`config.mk`:
```
export PLATFORM = ihp-sg13g2
export DESIGN_NAME = cache_miss_ctrl
export DESIGN_NICKNAME = d
export VERILOG_FILES = /design/src/rtl/cache_miss_ctrl.sv
export SDC_FILE = /design/constraint.sdc
export NUM_CORES = 1
export LEC_CHECK = 0
export BUFFER_PORTS_ARGS = -buffer_cell sg13g2_buf_2
export CORE_MARGIN = 25
export CORE_UTILIZATION = 55
export DETAILED_ROUTE_END_ITERATION = 8
export PLACE_DENSITY_LB_ADDON = 0.15
export SLEW_MARGIN = 20
export SYNTH_ARGS = -nofsm -noshare
export SYNTH_HDL_FRONTEND = slang
export SYNTH_SLANG_ARGS = --single-unit
```
`constraint.sdc`:
```
create_clock -name clk -period 4.71 [get_ports clk]
set_clock_uncertainty 0.1 [all_clocks]
set_input_delay 0.2355 -clock clk [delete_from_list [all_inputs] [get_ports clk]]
set_output_delay 0.2355 -clock clk [all_outputs]
set_load 0.02 [all_outputs]
```
`src/rtl/cache_miss_ctrl.sv`:
```
// Miss-handling stage: stalls the pipeline on a tag miss, writes back a dirty
// victim line as a beat burst, then fills the requested line from memory.
module cache_miss_ctrl #(
  parameter int LINE_W = 256,
  parameter int BEAT_W = 64
) (
  input  logic              clk,
  input  logic              rst,
  input  logic              req_valid_i,
  input  logic              hit_i,
  input  logic              dirty_i,
  input  logic [31:0]       addr_i,
  input  logic [31:0]       wb_addr_i,
  input  logic [LINE_W-1:0] victim_data_i,
  output logic              stall_o,
  output logic              fill_valid_o,
  output logic [LINE_W-1:0] fill_data_o,
  output logic [31:0]       mem_addr_o,
  output logic              mem_read_o,
  output logic              mem_write_o,
  output logic [BEAT_W-1:0] mem_wdata_o,
  input  logic [BEAT_W-1:0] mem_rdata_i,
  input  logic              mem_resp_i,
  output logic [31:0]       miss_cnt_o,
  output logic [31:0]       wb_cnt_o
);

  // LINE_W must be a whole multiple of BEAT_W.
  localparam int BEATS = LINE_W / BEAT_W;
  localparam int CNT_W = (BEATS > 1) ? $clog2(BEATS) : 1;
  localparam logic [CNT_W-1:0] LAST_BEAT = CNT_W'(BEATS - 1);

  typedef enum logic [1:0] {IDLE, WB, FILL, DONE} state_t;
  typedef logic [BEATS-1:0][BEAT_W-1:0] line_t;

  state_t           state_q, state_d;
  logic [CNT_W-1:0] cnt_q, cnt_d;
  logic [26:0]      req_line_q, req_line_d;
  logic [26:0]      wb_line_q, wb_line_d;
  line_t            victim_q, victim_d;
  line_t            fill_q, fill_d;
  logic [31:0]      miss_cnt_q, miss_cnt_d;
  logic [31:0]      wb_cnt_q, wb_cnt_d;
  logic             mem_read_q, mem_read_d;
  logic             mem_write_q, mem_write_d;
  logic             fill_valid_q, fill_valid_d;
  logic             miss;

  // Line offset bits never reach the memory bus.
  logic unused_offset_bits;
  assign unused_offset_bits = ^{addr_i[4:0], wb_addr_i[4:0]};

  assign miss = req_valid_i & ~hit_i;

  function automatic logic [31:0] sat_inc(input logic [31:0] v);
    return (v == 32'hFFFF_FFFF) ? v : v + 32'd1;
  endfunction

  always_comb begin
    // NOTE: every _d starts as its _q so no path through the case infers a latch.
    state_d    = state_q;
    cnt_d      = cnt_q;
    req_line_d = req_line_q;
    wb_line_d  = wb_line_q;
    victim_d   = victim_q;
    fill_d     = fill_q;
    miss_cnt_d = miss_cnt_q;
    wb_cnt_d   = wb_cnt_q;

    case (state_q)
      IDLE: begin
        if (miss) begin
          req_line_d = addr_i[31:5];
          wb_line_d  = wb_addr_i[31:5];
          victim_d   = victim_data_i;
          cnt_d      = '0;
          miss_cnt_d = sat_inc(miss_cnt_q);
          state_d    = dirty_i ? WB : FILL;
        end
      end
      WB: begin
        if (mem_resp_i) begin
          if (cnt_q == LAST_BEAT) begin
            cnt_d    = '0;
            wb_cnt_d = sat_inc(wb_cnt_q);
            state_d  = FILL;
          end else begin
            cnt_d = cnt_q + 1'b1;
          end
        end
      end
      FILL: begin
        if (mem_resp_i) begin
          fill_d[cnt_q] = mem_rdata_i;
          if (cnt_q == LAST_BEAT) begin
            cnt_d   = '0;
            state_d = DONE;
          end else begin
            cnt_d = cnt_q + 1'b1;
          end
        end
      end
      DONE:    state_d = IDLE;
      default: state_d = IDLE;
    endcase

    // Bus strobes are registered from the next state so they align with it.
    mem_read_d   = (state_d == FILL);
    mem_write_d  = (state_d == WB);
    fill_valid_d = (state_d == DONE);
  end

  always_ff @(posedge clk) begin
    if (rst) begin
      // NOTE: line buffers are reset too, so fill_data_o starts at 0 and the
      // write-data bus never carries X outside a burst.
      state_q      <= IDLE;
      cnt_q        <= '0;
      req_line_q   <= '0;
      wb_line_q    <= '0;
      victim_q     <= '0;
      fill_q       <= '0;
      miss_cnt_q   <= '0;
      wb_cnt_q     <= '0;
      mem_read_q   <= 1'b0;
      mem_write_q  <= 1'b0;
      fill_valid_q <= 1'b0;
    end else begin
      // NOTE: non-blocking so every flop samples the pre-edge values.
      state_q      <= state_d;
      cnt_q        <= cnt_d;
      req_line_q   <= req_line_d;
      wb_line_q    <= wb_line_d;
      victim_q     <= victim_d;
      fill_q       <= fill_d;
      miss_cnt_q   <= miss_cnt_d;
      wb_cnt_q     <= wb_cnt_d;
      mem_read_q   <= mem_read_d;
      mem_write_q  <= mem_write_d;
      fill_valid_q <= fill_valid_d;
    end
  end

  // Stall drops in DONE so upstream advances while the array is written.
  assign stall_o      = (state_q == WB) || (state_q == FILL) || ((state_q == IDLE) && miss);
  assign fill_valid_o = fill_valid_q;
  assign fill_data_o  = fill_q;
  assign mem_read_o   = mem_read_q;
  assign mem_write_o  = mem_write_q;
  assign mem_addr_o   = (state_q == WB) ? {wb_line_q, 5'b0} : {req_line_q, 5'b0};
  assign mem_wdata_o  = victim_q[cnt_q];
  assign miss_cnt_o   = miss_cnt_q;
  assign wb_cnt_o     = wb_cnt_q;

endmodule

```
==> results of run 1 <==
==> logic make-up after synthesis <==
family | Yosys count | synth area share [%]
and+or+nand+nor | 1365 | 19.6
xor gates and xnor gates | 2 | 0.0542
muxes | 114 | 6.25
DFF | 637 | 58.3
AOI/OAI and AO/OA | 646 | 11.0
buffers and inverters | 302 | 4.78
other | 2 | 0.0271
==> cells in the final DEF (no fill, tap or decap) <==
master and instances:
nand2_1 1157, buf_2 794, dfrbpq_1 637, tiehi 637, a21oi_1 607, dlygate4sd3_1 364, buf_1 327, buf_16 97
mux4_1 64, mux2_1 50, nor2_1 45, o21ai_1 35, or3_1 27, nand3_1 25, inv_1 22, nor2b_1 21
nor3_1 20, nand4_1 18, nor4_1 9, and4_1 8, or2_1 7, and2_1 7, and3_1 7, tielo 5
nor3_2 3, nor4_2 3, nand2b_1 3, a221oi_1 3, xnor2_1 2, or4_1 2, nand3b_1 2, a21o_1 1
nor2_2 1, buf_8 1
==> where the power goes <==
part	total, mW	switching [mW]	internal [mW]
Combinational	0.952	0.526	0.425
Clock	4.69	1.68	3.01
Sequential	7.57	0.0589	7.51
Total	13.2	2.26	10.9
==> repair_timing <==
action	in CTS	in global routing
hold endpoints to repair	536	2
hold buffers	362	2
setup buffers	0	0
==> worst min path at each step <==
stage	start	to	slack, ns
2_1_floorplan	victim_q[100]	victim_q[100]	0.18
3_3_place_gp	fill_data_o[185]	fill_data_o[185]	0.19
3_5_place_dp	fill_data_o[206]	fill_data_o[206]	0.19
4_1_cts	victim_data_i[61]	victim_q[61]	0.001
5_1_grt	victim_data_i[98]	victim_q[98]	0.01
6_report	victim_data_i[61]	victim_q[61]	0.04
==> critical path: cells and delay by family, from the launching register on <==
| family | cells | cell delay [ns] |
|---|---|---|
| buf+inv | 6 | 1.81 |
| mux | 1 | 0.37 |
| flops | 1 | 0.23 |
==> sequential cells by signal, summed over array words and instances (netlist names) <==
name	count
fill_valid_o	1
cnt_q	2
miss_cnt_o	32
state_q	2
fill_data_o	256
req_line_q	27
victim_q	256
mem_write_o	1
wb_line_q	27
mem_read_o	1
wb_cnt_o	32
==> per-layer routing <==
metal | global-route usage (%) | share of wire, % | up-vias
Metal5 | 0.670 | 1.4 | -
Metal1 | - | - | 14000
Metal2 | 37.2 | 45 | 14400
Metal3 | 28.1 | 46 | 1819
Metal4 | 0.885 | 7.4 | 124
==> layout make-up <==
class | instances | area (um^2)
Sequential cell | 637 | 31200
Fill cell | 3584 | 20900
Multi-Input combinational cell | 2127 | 19800
Timing Repair Buffer | 1485 | 15500
Tie cell | 642 | 4660
Clock buffer | 98 | 4420
Inverter | 22 | 120
==> flow_summary.json, run 1 <==
{
  "report.final.slew_viol_count": 0,
  "cts.clk_slew.worst_paths_ns": 0.02,
  "netlist.area_leader.share_pct": 58.3,
  "rr_endpoint": "victim_q[97]",
  "synthCells": 3068,
  "row_count": 82,
  "drt-total-wl_um": 180000,
  "max_stage_delay_ns": 0.44,
  "cts_buffer_depth": 3,
  "cts-buffers-inserted": 97,
  "path_cells": "buf_1, buf_1, buf_1, buf_1, buf_1, mux4_1, buf_2",
  "coreArea_mm2": 0.0966,
  "antenna_cells": 0,
  "fmax_mhz": 325,
  "slew_headroom_pct": 62.8,
  "clock_sinks": 637,
  "end_kind": "output pin",
  "yosys_warnings": 1,
  "fin_cells": 5011,
  "dp_hpwl_um": 121000,
  "die_w_um": 362,
  "synth_cell_types": 33,
  "initial_core_util_pct": 55.4,
  "postRouteAntennaNets": 0,
  "tap_cells": 0,
  "syn_to_final_growth_pct": 41.4,
  "netlist_top_cells_count": "nand2_1, dfrbpq_1, a21oi_1, buf_1, buf_2",
  "hold_path_class": "in2reg",
  "whs_ns": 0.0387,
  "dieArea_mm2": 0.131,
  "powerDensity_mw_per_mm2": 175,
  "setup_violations": 0,
  "status": "finished with violations",
  "tns_ns": 0,
  "drv_fanout": 1,
  "cts_htree_levels": 4,
  "critPathCapture": "mem_wdata_o[13]",
  "grt_pass1_wl_um": 244000,
  "arrival_ns": 2.74,
  "crit_fanout": 8,
  "cts_resized": 0,
  "p_leak_nw": 1920,
  "antenna_found_initial": 0,
  "grt_max_degree": 17,
  "drt-pass1-iter-count": 7,
  "place.gp.congestion": 0.654,
  "synth_seq_area_share_pct": 58.3,
  "r2r_slack_ns": 2.29,
  "synth_top_area_cell": "dfrbpq_1",
  "required_ns": 4.37,
  "ys_ff_latch": 637,
  "route.metal4.wl_um": 13400,
  "dp_cells": 4549,
  "synthTopCellsByArea": "dfrbpq_1, nand2_1, a21oi_1",
  "drt_iter0_drc": 2778,
  "drive_gt1_share_pct": 17.9,
  "pre_cts_slack_ns": 2.04,
  "metal3WireLength_um": 83500,
  "cpMaxStageDelayCell": "buf_1",
  "nNetsFinal": 5402,
  "hold_depth": 3,
  "grt_util_all_layers_pct": 16.5,
  "cts_tree": "built",
  "root_buffer": "buf_16",
  "path_class": "reg2out",
  "port_buffers": 794,
  "route.vias.total": 30400,
  "final_area_mm2": 0.0757,
  "avgSynthCellArea_um2": 17.4,
  "num_io_pins": 810,
  "die_h_um": 362,
  "final_core_util_pct": 78.4,
  "cp_common_cell": "buf_1",
  "overflow": 0,
  "drv_cap": 0,
  "min_period_over_period_pct": 65.2,
  "grt_pass1_vias": 29400,
  "clk_latency_ns": 0.34,
  "fin_ws_ns": 1.64,
  "synthFlopType": "dfrbpq_1",
  "violations": "max-fanout violations",
  "drt-metal2-wl_um": 81100,
  "worst_r2r_path_depth": 10,
  "regToRegStartpoint": "state_q[0]",
  "place_area_mm2": 0.0653,
  "tightest_slew_ns": 0.932,
  "startpoint": "cnt_q[0]",
  "drcViolationCount": 0,
  "final_hold_viol_count": 0,
  "rsz0062_at_grt": "false",
  "wire_per_inst_um": 36.0,
  "fin_crit_ns": 3.07,
  "netlist_area_mm2": 0.0535,
  "viasPerCell": 6.06,
  "cp-start-kind": "flip-flop",
  "synth.most_common_cell": "nand2_1",
  "peakVddDrop_mv": 8.91,
  "total_power_mw": 13.2
}
Power figures use the tool's default switching activity.
==> inputs of run 2 (changes only) <==
- CORE_UTILIZATION: 55 -> 54
- clock period: 4.71 -> 3.1 ns (I/O delays scaled with it)
==> run 2 against run 1 <==
  * The run still ends with max-fanout violations unresolved
  * Utilization down 0.35 points
  * Clock-buffer cell count unchanged
  * Worst setup slack worse by 1.1 ns
  * Critical endpoint is now mem_wdata_o[19]
  * Largest cell class unchanged
  * Highest routed layer unchanged
==> flow_summary.json, run 2 (same netlist as run 1, synthesis figures left out) <==
{
  "status": "finished with violations",
  "violations": "max-fanout violations",
  "drt_iter0_drc": 2513,
  "cts-buffers-inserted": 97,
  "grt_max_degree": 17,
  "wire_per_inst_um": 34.1,
  "fin_ws_ns": 0.532,
  "powerDensity_mw_per_mm2": 263,
  "p_switching_mw": 3.33,
  "cts_htree_levels": 4,
  "antenna_found_initial": 0,
  "drcViolationCount": 0,
  "drv_cap": 0,
  "drive_gt1_share_pct": 18.0,
  "grt_pass1_wl_um": 244000,
  "nNetsFinal": 5434,
  "coreArea_mm2": 0.0975,
  "r2r_slack_ns": 0.95,
  "cp-start-kind": "flip-flop",
  "route.vias.total": 30000,
  "rsz0062_at_grt": "false",
  "final_core_util_pct": 78.0,
  "cts_buffer_depth": 3,
  "cpMaxStageDelayCell": "buf_1",
  "mostFrequentLayoutCells": "nand2_1, buf_2, dfrbpq_1, tiehi, a21oi_1",
  "regToRegStartpoint": "state_q[1]",
  "grt_util_all_layers_pct": 16.3,
  "place.gp.congestion": 0.643,
  "grt_pass1_vias": 29200,
  "end_kind": "output pin",
  "row_count": 82,
  "fmax_mhz": 389,
  "postRouteAntennaNets": 0,
  "p_int_mw": 16.6,
  "setup_violations": 0,
  "cts.clk_slew.worst_paths_ns": 0.02,
  "cp_common_cell": "buf_1",
  "slew_headroom_pct": 69.4,
  "arrival_ns": 2.31,
  "cts_tree": "built",
  "initial_core_util_pct": 54.9,
  "clock_sinks": 637,
  "final_hold_viol_count": 0,
  "num_io_pins": 810,
  "viasPerCell": 5.94,
  "clkPwrFrac_pct": 35.3,
  "drt-total-wl_um": 172000,
  "required_ns": 2.84,
  "worst_r2r_path_depth": 7,
  "fin_crit_ns": 2.57,
  "clk_latency_ns": 0.34,
  "swShare_pct": 16.7,
  "path_class": "reg2out",
  "drv_fanout": 1,
  "die_h_um": 365,
  "syn_to_final_growth_pct": 42.0,
  "dp_cells": 4570,
  "tap_cells": 0,
  "die_w_um": 365,
  "layout_commonest_cell": "nand2_1",
  "dp_hpwl_um": 122000,
  "hold_path_class": "in2reg",
  "drt-pass1-iter-count": 5,
  "seqPwrFrac_pct": 57.6,
  "power.share.combinational_pct": 7.1,
  "hold_depth": 4,
  "min_period_over_period_pct": 82.8,
  "path_cells": "buf_1, buf_1, buf_1, buf_1, mux4_1, buf_2",
  "antenna_cells": 0,
  "max_stage_delay_ns": 0.44,
  "overflow": 0,
  "fin_cells": 5043,
  "startpoint": "cnt_q[0]",
  "root_buffer": "buf_16",
  "tns_ns": 0,
  "min_to": "cnt_q[0]",
  "peakVddDrop_mv": 8.31,
  "nFillCells": 3697,
  "p_leak_nw": 1950,
  "rr_endpoint": "fill_data_o[187]",
  "hold_start": "mem_resp_i",
  "port_buffers": 794,
  "pre_cts_slack_ns": 0.874,
  "total_power_mw": 20.0,
  "report.final.slew_viol_count": 0,
  "crit_fanout": 8,
  "tightest_slew_ns": 0.766,
  "dieArea_mm2": 0.133
}
run 2: cell types whose count changed in the layout (fill, tap and decap cells not counted), sizes merged:
| cell | before | now |
|---|---|---|
| buf | 1219 | 1240 |
| dlygate4sd3 | 364 | 375 |
run 2: how the worst max path moves through the flow:
stage	endpoint	slack [ns]	cells past startpoint
after floorplan	miss_cnt_o[19]	1.52	9
after global placement	mem_wdata_o[17]	0.90	6
after detailed placement	mem_wdata_o[17]	0.87	6
after CTS	mem_wdata_o[17]	0.48	6
after global routing	mem_wdata_o[23]	0.37	6
final	mem_wdata_o[19]	0.53	6
run 2: what timing repair did:
item | CTS | global route
hold buffers | 375 | 0
gates resized for setup | 0 | 0
setup buffers | 0 | 0
endpoints found under the hold margin | 569 | 0
run 2: per-layer routing:
metal | routed length, um | track usage [%] | vias up
Metal1 | - | - | 14100
Metal2 | 84200 | 40.4 | 14200
Metal3 | 72500 | 24.3 | 1612
Metal4 | 14100 | 1.88 | 41
Metal5 | 1070 | 0.331 | -
run 2: critical path, delay by kind of cell (launching register included):
kind                   cells  cell delay, ns
buffers and inverters      5            1.39
muxes                      1            0.34
DFF                        1            0.24
run 2: per-stage QoR:
step	area [um^2]	hold slack (ns)
after floorplan	58200	0.161
after global placement	65500	0.185
after detailed placement	65500	0.189
after CTS	76000	0.00403
after global routing	76000	0.0106
final	76000	0.0419
run 2: area by class of cell:
type                       count  area, um^2  share of cell area [%]
sequential                   637       31200                    41.0
clock buffer                  98        4420                    5.82
multi-input combinational   2127       19800                    26.0
inverter                      22         120                   0.157
timing repair buffer        1517       15900                    20.9
tie                          642        4660                    6.13
run 2: power by group through the flow:
stage	clock network, mW	registers (mW)	logic (mW)
floorplan	0	11.6	0.557
global placement	0	11.6	1.00
detailed placement	0	11.6	1.02
CTS	6.99	11.5	1.33
global route	7.33	11.5	1.51
finish	7.05	11.5	1.42
==> inputs of run 3 (changes only) <==
- ABC_AREA: default -> 1
- CORE_UTILIZATION: 54 -> 49
- clock period: 3.1 -> 2.1 ns (I/O delays scaled with it)
==> run 3 against run 2 <==
  * The run ends with max-fanout violations, negative setup slack unresolved
  * Sequential power up 50%
  * First-iteration DRC count down 9.6%
  * Highest routed layer unchanged
  * Power rose by 51%
  * Critical endpoint is now miss_cnt_o[30]
  * Clock power increased by 48%
  * Worst setup slack worse by 1.0 ns
  * Global-route usage shrank 1.4 points
  * Clock-buffer cell count unchanged
  * Via count rose by 3.4%
  * Design area grew 3.6%
  * Flip-flop and latch count stayed put
==> flow_summary.json, run 3 <==
{
  "synth_compound_gate_area_share_pct": 23.8,
  "dp_cells": 4919,
  "die_w_um": 378,
  "violations": "max-fanout violations, negative setup slack",
  "row_count": 86,
  "final_core_util_pct": 74.0,
  "tap_cells": 0,
  "clock_sinks": 637,
  "required_ns": 2.22,
  "drive_gt1_share_pct": 20.0,
  "grt_pass1_wl_um": 240000,
  "drt_iter0_drc": 2272,
  "antenna_found_initial": 0,
  "yosys_warnings": 1,
  "netlist_area_mm2": 0.0528,
  "synth_top_area_cell": "dfrbpq_1",
  "drcViolationCount": 0,
  "dp_hpwl_um": 123000,
  "whs_ns": 0.183,
  "antenna_cells": 0,
  "fin_ws_ns": -0.514,
  "final_hold_viol_count": 0,
  "layout_commonest_cell": "buf_2",
  "synthTopCellsByArea": "dfrbpq_1, a21oi_1, o21ai_1",
  "crit_fanout": 3,
  "wire_per_inst_um": 30.3,
  "drv_fanout": 1,
  "synth_comb_area_leader": "compound AO/OA/AOI/OAI gates",
  "end_kind": "flip-flop",
  "fin_cells": 5560,
  "port_buffers": 794,
  "slew_headroom_pct": 83.8,
  "synth_seq_area_share_pct": 59.1,
  "peakVddDrop_mv": 9.35,
  "netlist.area_leader.share_pct": 59.1,
  "tightest_slew_ns": 0.406,
  "cts.clk_slew.worst_paths_ns": 0.03,
  "dieArea_mm2": 0.143,
  "status": "finished with violations",
  "drt-metal2-wl_um": 81100,
  "synthFlopType": "dfrbpq_1",
  "syn_to_final_growth_pct": 49.2,
  "cts-buffers-inserted": 97,
  "grt_util_all_layers_pct": 14.8,
  "routed.top_layer": "Metal5",
  "synthXorXnorAreaFrac_pct": 0.687,
  "overflow": 0,
  "drv_cap": 0,
  "total_power_mw": 30.2,
  "hold_path_class": "reg2reg",
  "synth.mux.area_fraction_pct": 0,
  "avgSynthCellArea_um2": 16.0,
  "synthCells": 3301,
  "route.vias.total": 31000,
  "postRouteAntennaNets": 0,
  "arrival_ns": 2.73,
  "place.gp.congestion": 0.638,
  "cts_tree": "built",
  "metal3WireLength_um": 74200,
  "coreArea_mm2": 0.106,
  "initial_core_util_pct": 49.6,
  "fmax_mhz": 383,
  "drt-total-wl_um": 169000,
  "synthSimpleGateAreaFrac_pct": 5.77,
  "cts_htree_levels": 4,
  "report.final.slew_viol_count": 0,
  "synth.most_common_cell": "dfrbpq_1",
  "min_period_over_period_pct": 124,
  "nNetsFinal": 5951,
  "powerDensity_mw_per_mm2": 383,
  "netlist_top_cells_count": "dfrbpq_1, a21oi_1, inv_1, o21ai_1, buf_1",
  "mostFrequentLayoutCells": "buf_2, tiehi, dfrbpq_1",
  "p_leak_nw": 2380,
  "clk_latency_ns": 0.34,
  "grt_max_degree": 17,
  "cts_buffer_depth": 3,
  "viasPerCell": 5.57,
  "path_class": "reg2reg",
  "grt_pass1_vias": 30800,
  "drt-pass1-iter-count": 5,
  "cp-start-kind": "flip-flop",
  "die_h_um": 378,
  "rsz0062_at_grt": "true",
  "setup_violations": 64,
  "fin_crit_ns": 2.61,
  "num_io_pins": 810,
  "root_buffer": "buf_16",
  "ys_ff_latch": 637,
  "synth_cell_types": 30,
  "route.metal4.wl_um": 12900
}
run 3: cell types whose count changed after synthesis, sizes merged, moves of 20 or more:
cell | before | now
nand2 | 1157 | 187
inv | 22 | 629
o21ai | 35 | 598
a22oi | 0 | 129
mux4 | 64 | 0
mux2 | 50 | 0
nand3 | 25 | 57
or3 | 27 | 0
a21oi | 607 | 630
xnor2 | 2 | 22
run 3: worst paths after layout:
| check | start | endpoint | slack, ns | cells after the start |
|---|---|---|---|---|
| max | miss_cnt_o[1] | miss_cnt_o[30] | -0.51 | 20 |
| min reg2reg | fill_data_o[177] | fill_data_o[177] | 0.18 | 2 |
| min | fill_data_o[177] | fill_data_o[177] | 0.18 | 2 |
| max reg2reg | miss_cnt_o[1] | miss_cnt_o[30] | -0.51 | 20 |
run 3: final cells by class:
class,count,area [um^2]
sequential,637,31200
fill,4457,27700
timing repair buffer,1804,18500
multi-input combinational,1750,16500
tie,642,4660
clock buffer,98,4420
inverter,629,3430
run 3: critical path, cell delays in order, from the launching register on:
cell and delay (ns):
dfrbpq_2 0.20, buf_8 0.08, nand2_2 0.06, nor3_2 0.13, nand4_1 0.17, nor3_2 0.14
nand4_1 0.17, buf_2 0.12, nor3_2 0.09, nand3_1 0.14, nor3_2 0.13, nand3_1 0.13
nor3_2 0.11, nand4_1 0.14, buf_2 0.11, nor3_2 0.09, nand3_1 0.12, buf_4 0.12
nand2_2 0.04, nand2_2 0.06, nor2_2 0.05
run 3: metal layers:
layer | global-route usage (%) | vias up
Metal5 | 0.0975 | -
Metal4 | 1.79 | 36
Metal3 | 23.5 | 1426
Metal2 | 35.3 | 14300
Metal1 | - | 15200
run 3: stage by stage:
| step | TNS, ns | setup slack [ns] | area, um^2 |
|---|---|---|---|
| detailed placement | -10.27 | -0.248 | 66200 |
| global placement | -4.93 | -0.119 | 66200 |
| finish | -23.67 | -0.514 | 78800 |
| global route | -33.66 | -0.659 | 78800 |
| floorplan | -10.42 | -0.331 | 57600 |
| CTS | -8.31 | -0.194 | 78500 |
run 3: logic make-up after synthesis:
group	count (synthesis)
compound gates	1358
buf+inv	912
xor+xnor	25
other cells	2
flops	637
simple gates	367
run 3: repair_timing:
item,CTS,global route
gates resized for setup,74,79
setup endpoints to repair,67,108
hold endpoints to repair,575,0
hold buffers,377,0
setup buffers,191,32
pin swaps,31,55
run 3: power breakdown:
group | internal (mW) | total, mW | switching (mW)
Clock | 6.74 | 10.4 | 3.61
Combinational | 1.08 | 2.57 | 1.49
Sequential | 17.1 | 17.2 | 0.171
